`src/rtl/prog_clk_div_pkg.sv`:
```
// Shared definitions for the programmable clock divider.
//   MIN_DIV    smallest divisor a channel will ever run with
//   chWidth    width of the channel-select field for a given channel count
//   coerceDiv  maps requested divisors 0 and 1 onto MIN_DIV
package prog_clk_div_pkg;

  localparam int unsigned MIN_DIV = 2;

  function automatic int unsigned chWidth(input int unsigned numCh);
    return (numCh < 2) ? 1 : $clog2(numCh);
  endfunction

  function automatic logic [31:0] coerceDiv(input logic [31:0] d);
    return (d < MIN_DIV) ? MIN_DIV : d;
  endfunction

endpackage

```
`src/rtl/clk_div_channel.sv`:
```
// One divider channel: counter, active divisor, shadow divisor and the
// registered outClk/tick outputs.
//   inClk     system clock
//   reset     synchronous, active-high
//   en        run enable; low clears the count and outputs
//   load      store load_div into the shadow and mark it pending
//   load_div  already-coerced divisor (>= 2)
//   pending   a shadow divisor is waiting for the period boundary
//   outClk    divided clock, high for ceil(div/2) cycles per period
//   tick      one-cycle strobe on the last cycle of each period
module clk_div_channel #(
  parameter int unsigned DIV_W       = 16,
  parameter int unsigned DEFAULT_DIV = 2
) (
  input  logic             inClk,
  input  logic             reset,
  input  logic             en,
  input  logic             load,
  input  logic [DIV_W-1:0] load_div,
  output logic             pending,
  output logic             outClk,
  output logic             tick
);

  logic [DIV_W-1:0] cnt;
  logic [DIV_W-1:0] div;
  logic [DIV_W-1:0] shadow;
  logic [DIV_W:0]   hi;
  logic             wrap;

  // One extra bit so div = 2^DIV_W-1 does not overflow when rounding up.
  assign hi   = ({1'b0, div} + (DIV_W+1)'(1)) >> 1;
  assign wrap = (cnt == div - DIV_W'(1));

  always_ff @(posedge inClk) begin
    if (reset) begin
      cnt     <= '0;
      div     <= DIV_W'(DEFAULT_DIV);
      shadow  <= DIV_W'(DEFAULT_DIV);
      pending <= 1'b0;
      outClk  <= 1'b0;
      tick    <= 1'b0;
    end else begin
      if (en) begin
        cnt    <= wrap ? '0 : cnt + DIV_W'(1);
        outClk <= ({1'b0, cnt} < hi);
        tick   <= wrap;
        if (wrap && pending) begin
          div     <= shadow;
          pending <= 1'b0;
        end
      end else begin
        cnt    <= '0;
        outClk <= 1'b0;
        tick   <= 1'b0;
        if (pending) begin
          div     <= shadow;
          pending <= 1'b0;
        end
      end
      // The top only strobes load while pending is clear, so a load on the
      // wrap edge arms the next boundary instead of being consumed now.
      if (load) begin
        shadow  <= load_div;
        pending <= 1'b1;
      end
    end
  end

endmodule

```
`src/rtl/prog_clk_divider.sv`:
```
// Multi-channel programmable clock divider with a valid/ready config port.
//   inClk      system clock
//   reset      synchronous, active-high
//   cfg_valid  config write request
//   cfg_ch     target channel (out-of-range writes are accepted and dropped)
//   cfg_div    requested divisor (0 and 1 become 2)
//   cfg_ready  write can be accepted (combinational)
//   ch_en      per-channel run enable
//   outClk     divided clocks, registered
//   tick       per-period strobes, registered
module prog_clk_divider
  import prog_clk_div_pkg::*;
#(
  parameter int unsigned NUM_CH      = 2,
  parameter int unsigned DIV_W       = 16,
  parameter int unsigned DEFAULT_DIV = 2,
  localparam int unsigned CH_W       = chWidth(NUM_CH)
) (
  input  logic              inClk,
  input  logic              reset,
  input  logic              cfg_valid,
  input  logic [CH_W-1:0]   cfg_ch,
  input  logic [DIV_W-1:0]  cfg_div,
  output logic              cfg_ready,
  input  logic [NUM_CH-1:0] ch_en,
  output logic [NUM_CH-1:0] outClk,
  output logic [NUM_CH-1:0] tick
);

  logic [NUM_CH-1:0] pendingVec;
  logic [NUM_CH-1:0] loadVec;
  logic [DIV_W-1:0]  coercedDiv;

  assign coercedDiv = DIV_W'(coerceDiv(32'(cfg_div)));

  always_comb begin
    cfg_ready = 1'b1;
    for (int unsigned i = 0; i < NUM_CH; i++) begin
      if (32'(cfg_ch) == i) cfg_ready = ~pendingVec[i];
    end
  end

  always_comb begin
    loadVec = '0;
    for (int unsigned i = 0; i < NUM_CH; i++) begin
      if (32'(cfg_ch) == i) loadVec[i] = cfg_valid & cfg_ready;
    end
  end

  for (genvar g = 0; g < NUM_CH; g++) begin : gCh
    clk_div_channel #(
      .DIV_W       (DIV_W),
      .DEFAULT_DIV (DEFAULT_DIV)
    ) uCh (
      .inClk    (inClk),
      .reset    (reset),
      .en       (ch_en[g]),
      .load     (loadVec[g]),
      .load_div (coercedDiv),
      .pending  (pendingVec[g]),
      .outClk   (outClk[g]),
      .tick     (tick[g])
    );
  end

endmodule
```
`config.mk`:
```
export PLATFORM = ihp-sg13g2
export DESIGN_NAME = prog_clk_divider
export DESIGN_NICKNAME = d
export VERILOG_FILES = /design/src/rtl/prog_clk_div_pkg.sv /design/src/rtl/clk_div_channel.sv /design/src/rtl/prog_clk_divider.sv
export SDC_FILE = /design/constraint.sdc
export NUM_CORES = 1
export LEC_CHECK = 0
export BUFFER_PORTS_ARGS = -buffer_cell sg13g2_buf_4
export CORE_MARGIN = 22
export CORE_UTILIZATION = 65
export CTS_BUF_LIST = sg13g2_buf_4 sg13g2_buf_8
export DETAILED_ROUTE_END_ITERATION = 8
export MAX_ROUTING_LAYER = Metal4
export PLACE_DENSITY_LB_ADDON = 0.3
export SETUP_SLACK_MARGIN = 0.05
export SKIP_LAST_GASP = 1
export SLEW_MARGIN = 20
export SYNTH_ARGS = -nofsm -noshare
export SYNTH_HDL_FRONTEND = slang
export SYNTH_HIERARCHICAL = 1
export SYNTH_SLANG_ARGS = --single-unit
```
`constraint.sdc`:
```
create_clock -name inClk -period 3.55 [get_ports inClk]
set_input_delay 0.1775 -clock inClk [delete_from_list [all_inputs] [get_ports inClk]]
set_output_delay 0.1775 -clock inClk [all_outputs]
set_load 0.02 [all_outputs]
```
# After elaboration in Yosys (flattened, before gate mapping)
# Index checks and enable logic that the tools add are counted.
# W data, S select, Z words.
[op_classes]
n_shift = 0
n_mul = 0
n_reduce_logical = 10
addsub = 6
order_cmp = 3
n_div = 0
mux = 16
bitwise = 5
n_eq_ne = 6
[ops]
columns = ["op", "count"]
rows = [
  ["$mux W16", 7],
  ["$add A16 B1 Y17 const B", 2],
  ["$add A16 B1 Y16 const B", 2],
  ["$eq A16 B16 Y1", 2],
  ["$lt A16 B16 Y1", 2],
  ["$sub A16 B1 Y16 const B", 2],
  ["$lt A16 B2 Y1 const B", 1],
  ["$mux W1", 9],
  ["$ne A3 B1 Y1 const B", 2],
  ["$reduce_or A3 Y1", 2],
  ["$ne A2 B1 Y1 const B", 2],
  ["$not A1 Y1", 4],
  ["$reduce_and A2 Y1", 2],
  ["$reduce_bool A2 Y1", 2],
  ["$reduce_or A2 Y1", 2],
  ["$logic_and A1 B1 Y1", 2],
  ["$and A1 B1 Y1", 1],
]
[word_totals]
in_bits = 22
latchBits = 0
romBits = 0
mem_bits_rw = 0
mem_count = 0
reg_bits = 102
output_inout_bits = 5
wordCells = 58

# Logic depth before layout (Yosys ltp)
# Gate-level depths: netlist of run 1.
[depth]
depth_word = 6
depth_mapped = 12
ltp_nobuf = 8

# Hierarchy
# The synthesis of run 1 kept the hierarchy.
[by_module_without_submodules]
columns = ["module", "seq_area_each_um2", "instances", "area_each_um2", "cells_per_inst"]
rows = [
  ["clk_div_channel", 2498.4, 2, 6462.7, 439],
  ["prog_clk_divider", 0.0, 1, 150.6, 13],
]

# Worst setup path after synthesis of run 1
# No wires, ideal clock.
[synth_timing]
path_type = "register to register"
start = "reg gCh[0].uCh.div[1]"
end = "reg gCh[0].uCh.div[13]"
setup_time_ps = 125
n_path_buf = 4
arrival_time_ps = 1581
slack_ps = 1844
stages_incl_launch_ff = 13
synth_period_minus_slack_ps = 1706
required_ps = 3425
cell_sequence = "dfrbpq_1 > buf_8 > or4_1 > or4_1 > buf_4 > nand4_1 > and4_1 > a221oi_1 > a22oi_1 > buf_8 > buf_16 > mux2_1 > nor2b_2"
[synth_via]
elab_chain_len = 5
[synth_lines]
columns = ["element", "line_no", "text"]
rows = [
  ["start, declared", "clk_div_channel.sv:26", "logic [DIV_W-1:0] div;"],
  ["start signal, assigned", "clk_div_channel.sv:38", "div <= DIV_W'(DEFAULT_DIV);"],
  ["start signal, assigned", "clk_div_channel.sv:49", "div <= shadow;"],
  ["start signal, assigned", "clk_div_channel.sv:57", "div <= shadow;"],
  ["$sub A16 B1 Y16", "clk_div_channel.sv:33", "assign wrap = (cnt == div - DIV_W'(1));"],
  ["$eq A16 B16 Y1", "clk_div_channel.sv:33", ""],
  ["$logic_and A1 B1 Y1", "clk_div_channel.sv:48", "if (wrap && pending) begin"],
  ["$ne A2 B1 Y1 (no source line)", "n/a", ""],
  ["$reduce_and A2 Y1 (no source line)", "n/a", ""],
]
# No other way between the ends.
# A chain may end at the register's enable or synchronous reset.

# Worst setup path after layout of run 1
[layout_timing]
start = "reg gCh[1].uCh.div[5]"
end = "reg gCh[1].uCh.div[4]"
[layout_via]
elab_chain_len = 5
[layout_lines]
columns = ["element", "line_no"]
rows = [
  ["start, declared", "clk_div_channel.sv:26"],
  ["start signal, assigned", "clk_div_channel.sv:38"],
  ["start signal, assigned", "clk_div_channel.sv:49"],
  ["start signal, assigned", "clk_div_channel.sv:57"],
  ["$sub A16 B1 Y16", "clk_div_channel.sv:33"],
  ["$eq A16 B16 Y1", "clk_div_channel.sv:33"],
  ["$logic_and A1 B1 Y1", "clk_div_channel.sv:48"],
  ["$ne A2 B1 Y1 (no source line)", "n/a"],
  ["$reduce_and A2 Y1 (no source line)", "n/a"],
]
# No other way between the ends.

==> reports/qor.csv, run 1 <==
stage;metric;value;unit
clock_network;deepest clock path buffer count;2;
sta;Tmin final;2.25;ns
die;Cell Rows;37;
yosys;mapped cell area;13100;um2
die;die height;186;um
power;pwr dens;168;nW/um2
min_path;hold path endpoint;gCh[1].uCh/shadow[11];
yosys;Synth area leader;dfrbpq_1;
yosys;Synth area leaders;dfrbpq_1, mux2_1, nand2_1, a21oi_1, nor2_1;
worst_setup_path;reg2reg setup slack;1.30;ns
min_path;Hold Path Stages;2;
yosys;register bit total from synthesis;102;
sta;RSZ-0062 raised after global routing;no;
route;Post-route DRC;0;
sta;Slew headroom;0.829;
clock_network;clock slew at reported path FFs;0.04;ns
sta;final setup vio count;0;
worst_setup_path;Critical Path AT;2.37;ns
worst_setup_path;WP data required;3.67;ns
die;starting density of the core;0.660;
placement;placer congestion estimate;0.677;
die;Die Width;186;um
final_layout;Layout area overhead;8.73;%
yosys;sequential element share of the synthesized area;0.382;
clock_network;H-tree levels;4;
worst_setup_path;CP Capture Type;flop;
sta;worst clock skew;0.00578;ns
grt;number of global-route vias before repair;6207;
worst_setup_path;worst r2r src;gCh[1].uCh/div[5];
worst_setup_path;FF-to-FF path depth;10;
sta;max-fanout violation count;1;
clock_network;worst skew pair latency;0.24;ns
power;Clock Power Share;0.274;
route;WL final;21600;um
sta;Final Hold Violating Endpoints;0;
die;Boundary Pins;27;
power;Internal Power;2.00;mW
yosys;top-area cell type share of the netlist area;0.382;
outcome;status;complete, but fails checks;
yosys;synth warn;5;
route;DR iter-0 viols;400;
route;Vias;6127;
worst_setup_path;CP Class;flop to flop;
route;DR pass1 iterations;5;
outcome;failing checks;max-fanout violations;
final_layout;diodes inserted;0;
sta;Final Max Slew Viols;0;
grt;largest net degree at the start of global routing;17;
yosys;syn_area_per_cell;14.7;um2
die;core area;19800;um2
route;mean routed wirelength per cell;21.0;um
power;total power;2.39;mW
clock_network;Hold-fix buffers, CTS;0;
sta;worst slew pin tran;0.429;ns
yosys;Yosys cell types;35;
power;maximum vdd drop;0.00197;V
clock_network;Post-CTS Setup Bufs;0;
placement;Post-DP HPWL;16900;um
clock_network;clk sink count;102;
power;share of power burned in registers;0.667;
placement;number of port buffers;26;
sta;final setup TNS;0;ns
power;combinational share of power;0.060;
grt;initial antenna violation count;0;
worst_setup_path;reg-to-reg endpoint;gCh[1].uCh/div[4];
grt;total congestion overflow;0;
min_path;hold_sp;reset;
die;full die area;34500;um2
clock_network;post-cts repair resize count;0;
clock_network;CTS tree;built;
clock_network;CTS Buf Count;17;
min_path;Worst Hold Class;primary input to flop;
power;Static Leak;412;nW
sta;Fmax;0.444;GHz
power;Sw Ratio;0.164;
grt;total global-route track usage;0.123;
worst_setup_path;CP Launch Type;flop;
yosys;Synth Flop Type;dfrbpq_1;
die;# Taps;0;
worst_setup_path;Crit Path Max Fanout;8;
yosys;Post-Syn Instances;891;
sta;Tcrit/Tclk final;0.634;
route;post-route ant nets;0;
final_layout;Net count, final;1045;
route;routed vias/inst;5.94;
final_layout;share of cells above drive strength 1;0.0679;
job;number of max-cap violations;0;
grt;first-pass GRT wire length;36200;um
clock_network;root buffer cell;buf_8;
power;NetSw;391;uW
## worst max-delay path by stage
stage          slack (ns)               from  cells past startpoint                 end
3_3_place_gp         1.37  gCh[1].uCh/div[0]                     10   gCh[1].uCh/div[4]
2_1_floorplan        1.84  gCh[0].uCh/div[1]                     12  gCh[0].uCh/div[13]
3_5_place_dp         1.31  gCh[1].uCh/div[5]                     10   gCh[1].uCh/div[4]
6_report             1.30  gCh[1].uCh/div[5]                     10   gCh[1].uCh/div[4]
4_1_cts              1.30  gCh[1].uCh/div[5]                     10   gCh[1].uCh/div[4]
5_1_grt              1.13  gCh[1].uCh/div[5]                     10   gCh[1].uCh/div[4]
## sequential cells by signal, summed over array words and instances (netlist names)
signal,flops
gCh.uCh/outClk,2
gCh.uCh/div,32
gCh.uCh/shadow,32
gCh.uCh/pending,2
gCh.uCh/cnt,32
gCh.uCh/tick,2
## cell usage after synthesis (14+ instances only)
cell type,n
nand2b_1,21
inv_1,42
o21ai_1,42
a21oi_1,59
and2_1,18
nor2_1,72
a221oi_1,20
dfrbpq_1,102
nand4_1,31
buf_1,50
nand2_1,102
xor2_1,20
nor2b_1,38
nor3_1,33
buf_2,14
nand3_1,34
nor2b_2,16
xnor2_1,36
mux2_1,42
and4_1,14
## cell usage in the layout (no fill, tap or decap), drive strengths merged, types with 15 or more instances in the layout
master	count
nand2	104
nor3	35
dfrbpq	102
a221oi	20
mux2	42
o21ai	42
tiehi	102
inv	52
xnor2	36
nor2	74
buf	114
nand3	34
nand4	31
nor4	15
xor2	20
nor2b	54
nand2b	21
and2	18
a21oi	59
## final cells by class
type,instances,area (um2)
clock buffers,17,401
clock inverters,10,54.4
fillers,964,5590
inverters,42,229
multi-input cells,661,6900
flip-flops and latches,102,5000
tie cells,102,740
repair buffers,97,893
## kinds of logic (layout without fill, tap and decap cells)
| logic type | Yosys count | after routing | share of synthesized area |
|---|---|---|---|
| simple gates | 422 | 422 | 0.297 |
| compound gates | 141 | 141 | 0.110 |
| buf+inv | 126 | 166 | 0.0888 |
| flops | 102 | 102 | 0.382 |
| xor+xnor | 56 | 56 | 0.0622 |
| mux | 42 | 42 | 0.0583 |
| other cells | 2 | 102 | 0.00111 |
## worst max-delay path: stages (launching register included)
cell and delay, ns:
dfrbpq_1 0.23, or4_1 0.28, or4_1 0.29, nand4_1 0.08
and4_1 0.18, a221oi_1 0.09, a22oi_1 0.25, buf_1 0.26
buf_1 0.20, mux2_1 0.20, nor2b_1 0.08
## per-layer routing
metal	vias up	track usage	part of all wire	wire [um]
Metal1	3297	-	-	-
Metal2	2691	0.213	0.49	10600
Metal3	139	0.147	0.48	10400
Metal4	0	0.000532	0.026	563
Metal5	-	-	0	0
## power groups by stage
| stage | clock [mW] | combinational [mW] | sequential, mW |
|---|---|---|---|
| 2_1_floorplan | 0 | 0.109 | 1.60 |
| 3_3_place_gp | 0 | 0.138 | 1.61 |
| 5_1_grt | 0.706 | 0.159 | 1.59 |
| 3_5_place_dp | 0 | 0.140 | 1.61 |
| 6_report | 0.653 | 0.143 | 1.59 |
| 4_1_cts | 0.666 | 0.141 | 1.59 |
## metrics by stage
step | setup WS (ns) | instance area, um2 | utilization | cells | hold slack [ns]
4_1_cts | 1.30 | 14200 | 0.718 | 1031 | 0.0927
3_3_place_gp | 1.37 | 13800 | 0.695 | 1004 | 0.293
5_1_grt | 1.13 | 14200 | 0.718 | 1031 | 0.0949
2_1_floorplan | 1.84 | 13800 | - | 991 | 0.277
3_5_place_dp | 1.31 | 13800 | 0.695 | 1004 | 0.295
6_report | 1.30 | 14200 | 0.718 | 1031 | 0.108
Power figures use the tool's default switching activity.
==> run 2: changes to the inputs <==
--- a/config.mk
+++ b/config.mk
@@ -7,7 +7,7 @@
 export LEC_CHECK = 0
 export BUFFER_PORTS_ARGS = -buffer_cell sg13g2_buf_4
 export CORE_MARGIN = 22
-export CORE_UTILIZATION = 65
+export CORE_UTILIZATION = 58
 export CTS_BUF_LIST = sg13g2_buf_4 sg13g2_buf_8
 export DETAILED_ROUTE_END_ITERATION = 8
 export MAX_ROUTING_LAYER = Metal4
==> constraint.sdc (replaced) <==
create_clock -name inClk -period 1.9 [get_ports inClk]
set_input_delay 0.095 -clock inClk [delete_from_list [all_inputs] [get_ports inClk]]
set_output_delay 0.095 -clock inClk [all_outputs]
set_load 0.02 [all_outputs]
==> reports/qor.csv, run 2 (same netlist as run 1, synthesis figures left out) <==
stage;metric;value;unit;change
outcome;status;complete, but fails checks;;unchanged
outcome;failing checks;max-fanout violations;;unchanged
sta;Fmax;0.548;GHz;was 0.444 GHz
grt;number of global-route vias before repair;6179;;was 6207
clock_network;deepest clock path buffer count;2;;unchanged
die;# Taps;0;;unchanged
die;full die area;37700;um2;was 34500 um2
route;Metal2 Wirelength;11300;um;was 10600 um
worst_setup_path;Critical Path AT;1.93;ns;was 2.37 ns
grt;initial antenna violation count;0;;unchanged
clock_network;Hold-fix buffers, CTS;0;;unchanged
placement;number of port buffers;26;;unchanged
grt;total congestion overflow;0;;unchanged
final_layout;most common cell after layout, fill and taps aside;tiehi;;
power;Static Leak;525;nW;was 412 nW
sta;final setup vio count;0;;unchanged
placement;Post-Place Setup Slack;0.0400;ns;was 1.31 ns
min_path;hold_sp;cfg_div[9];;was reset
clock_network;clk sink count;102;;unchanged
worst_setup_path;CP most frequent cell;or4_1;;
die;die height;194;um;was 186 um
sta;Setup WS post-layout;0.0765;ns;was 1.30 ns
final_layout;most frequent cells in the layout;tiehi, nand2_1, buf_1;;was nand2_1, dfrbpq_1, tiehi
route;routed vias/inst;5.84;;was 5.94
worst_setup_path;CP Class;flop to flop;;unchanged
power;maximum vdd drop;0.00825;V;was 0.00197 V
min_path;hold path endpoint;gCh[1].uCh/shadow[9];;was gCh[1].uCh/shadow[11]
worst_setup_path;CP Buf/Inv Count;3;;was 2
final_layout;fin cells;1074;;was 1031
clock_network;clock slew at reported path FFs;0.03;ns;was 0.04 ns
worst_setup_path;Crit Path Max Fanout;6;;was 8
route;Vias;6274;;was 6127
min_path;Worst Hold Class;primary input to flop;;unchanged
worst_setup_path;Slowest-stage cell, CP;or4_1;;unchanged
die;Boundary Pins;27;;unchanged
final_layout;Layout area overhead;12.6;%;was 8.73%
route;DR iter-0 viols;319;;was 400
clock_network;worst skew pair latency;0.23;ns;was 0.24 ns
sta;worst slew pin tran;0.288;ns;was 0.429 ns
placement;Placed Instances;1028;;was 1004
clock_network;CTS Buf Count;17;;unchanged
sta;final setup TNS;0;ns;unchanged
sta;Tmin final;1.82;ns;was 2.25 ns
die;Die Width;194;um;was 186 um
final_layout;diodes inserted;0;;unchanged
worst_setup_path;reg2reg setup slack;0.08;ns;was 1.30 ns
sta;WHS;0.0488;ns;was 0.108 ns
final_layout;Net count, final;1088;;was 1045
sta;RSZ-0062 raised after global routing;yes;;was no
sta;max-fanout violation count;1;;unchanged
sta;Slew headroom;0.885;;was 0.829
clock_network;H-tree levels;4;;unchanged
worst_setup_path;worst r2r src;gCh[0].uCh/div[3];;was gCh[1].uCh/div[5]
worst_setup_path;CP cell instances;or4_1 > or4_1 > buf_1 > a21oi_2 > nor2_2 > a221oi_1 > a22oi_1 > buf_8 > buf_2 > mux2_1 > nor2b_2;;was or4_1 > or4_1 > nand4_1 > and4_1 > a221oi_1 > a22oi_1 > buf_1 > buf_1 > mux2_1 > nor2b_1
clock_network;root buffer cell;buf_8;;unchanged
die;starting density of the core;0.592;;was 0.660
die;Cell Rows;39;;was 37
worst_setup_path;CP max stage delay;0.32;ns;was 0.29 ns
worst_setup_path;FF-to-FF path depth;11;;was 10
grt;total global-route track usage;0.112;;was 0.123
route;post-route ant nets;0;;unchanged
placement;placer congestion estimate;0.658;;was 0.677
sta;Final Hold Violating Endpoints;0;;unchanged
sta;worst clock skew;0.00570;ns;was 0.00578 ns
route;Post-route DRC;0;;unchanged
die;core area;22100;um2;was 19800 um2
route;DR WL Metal3;10500;um;was 10400 um
worst_setup_path;CP Capture Type;flop;;unchanged
min_path;Hold Path Stages;3;;was 2
final_layout;utilization after layout;0.667;;was 0.718
grt;first-pass GRT wire length;36200;um;about the same
route;DR pass1 iterations;4;;was 5
sta;Final Max Slew Viols;0;;unchanged
route;DR WL Metal4;681;um;was 563 um
final_layout;top flop regs;gCh.uCh/cnt: 32 flops, gCh.uCh/div: 32 flops, gCh.uCh/shadow: 32 flops;;unchanged
grt;largest net degree at the start of global routing;17;;unchanged
power;pwr dens;304;nW/um2;was 168 nW/um2
route;Top Metal Used;Metal4;;unchanged
worst_setup_path;reg-to-reg endpoint;gCh[0].uCh/div[15];;was gCh[1].uCh/div[4]
final_layout;share of cells above drive strength 1;0.0978;;was 0.0679
route;mean routed wirelength per cell;20.9;um;was 21.0 um
route;WL final;22500;um;was 21600 um
worst_setup_path;CP Launch Type;flop;;unchanged
sta;Tcrit/Tclk final;0.960;;was 0.634
clock_network;CTS tree;built;;unchanged
job;number of max-cap violations;0;;unchanged
worst_setup_path;WP data required;2.00;ns;was 3.67 ns
placement;Post-DP HPWL;17600;um;was 16900 um
worst_setup_path;CP delay by family, top;simple AND/OR/NAND/NOR gates;;unchanged
run 2: cell types whose count changed in the layout (fill, tap and decap cells not counted), sizes merged:
| cell | change |
|---|---|
| buf | +43 |
run 2: tightest hold or removal path: cells and delay by family:
kind | cells | cell delay (ns)
buffers and inverters | 1 | 0.06
AO/OA/AOI/OAI | 1 | 0.05
AND/OR/NAND/NOR | 1 | 0.04
run 2: timing repair:
action	CTS	global route
endpoints found under the setup margin	7	52
setup buffers	1	18
gates cloned	0	0
resized for setup	1	26
pin swaps	3	16
run 2: metal layers:
| metal | GRT usage | vias to the layer above |
|---|---|---|
| Metal3 | 0.136 | 136 |
| Metal1 | - | 3382 |
| Metal2 | 0.192 | 2756 |
| Metal5 | - | - |
| Metal4 | 0.00217 | 0 |
run 2: cell type report:
type                    count  area, um2
clock inverters            10       54.4
flip-flops and latches    102       5010
multi-input cells         661       6970
inverters                  42        229
fillers                  1127       7350
tie cells                 102        740
repair buffers            140       1320
clock buffers              17        401
run 2: how the worst max path moves through the flow:
stage                     depth (start not counted)  slack, ns               from                 end
after floorplan                                  12       0.19  gCh[0].uCh/div[1]  gCh[0].uCh/div[13]
after global placement                            9       0.08  gCh[1].uCh/div[0]  gCh[1].uCh/div[12]
after detailed placement                          9       0.04  gCh[1].uCh/div[1]   gCh[1].uCh/div[9]
after CTS                                        11       0.06  gCh[0].uCh/div[3]   gCh[0].uCh/div[9]
final                                            11       0.08  gCh[0].uCh/div[3]  gCh[0].uCh/div[15]
after global routing                             10     -0.001  gCh[0].uCh/div[3]  gCh[0].uCh/div[12]
run 2: per-stage QoR:
step,power [mW],cell area (um2)
4_1_cts,4.49,14500
6_report,4.47,14700
2_1_floorplan,3.20,13800
5_1_grt,4.61,14700
3_5_place_dp,3.27,14000
3_3_place_gp,3.27,14000
run 2: power by group:
part	internal (mW)	switching, mW	total, mW
sequential	2.95	0.0218	2.98
combinational	0.126	0.159	0.286
clock	0.669	0.540	1.21
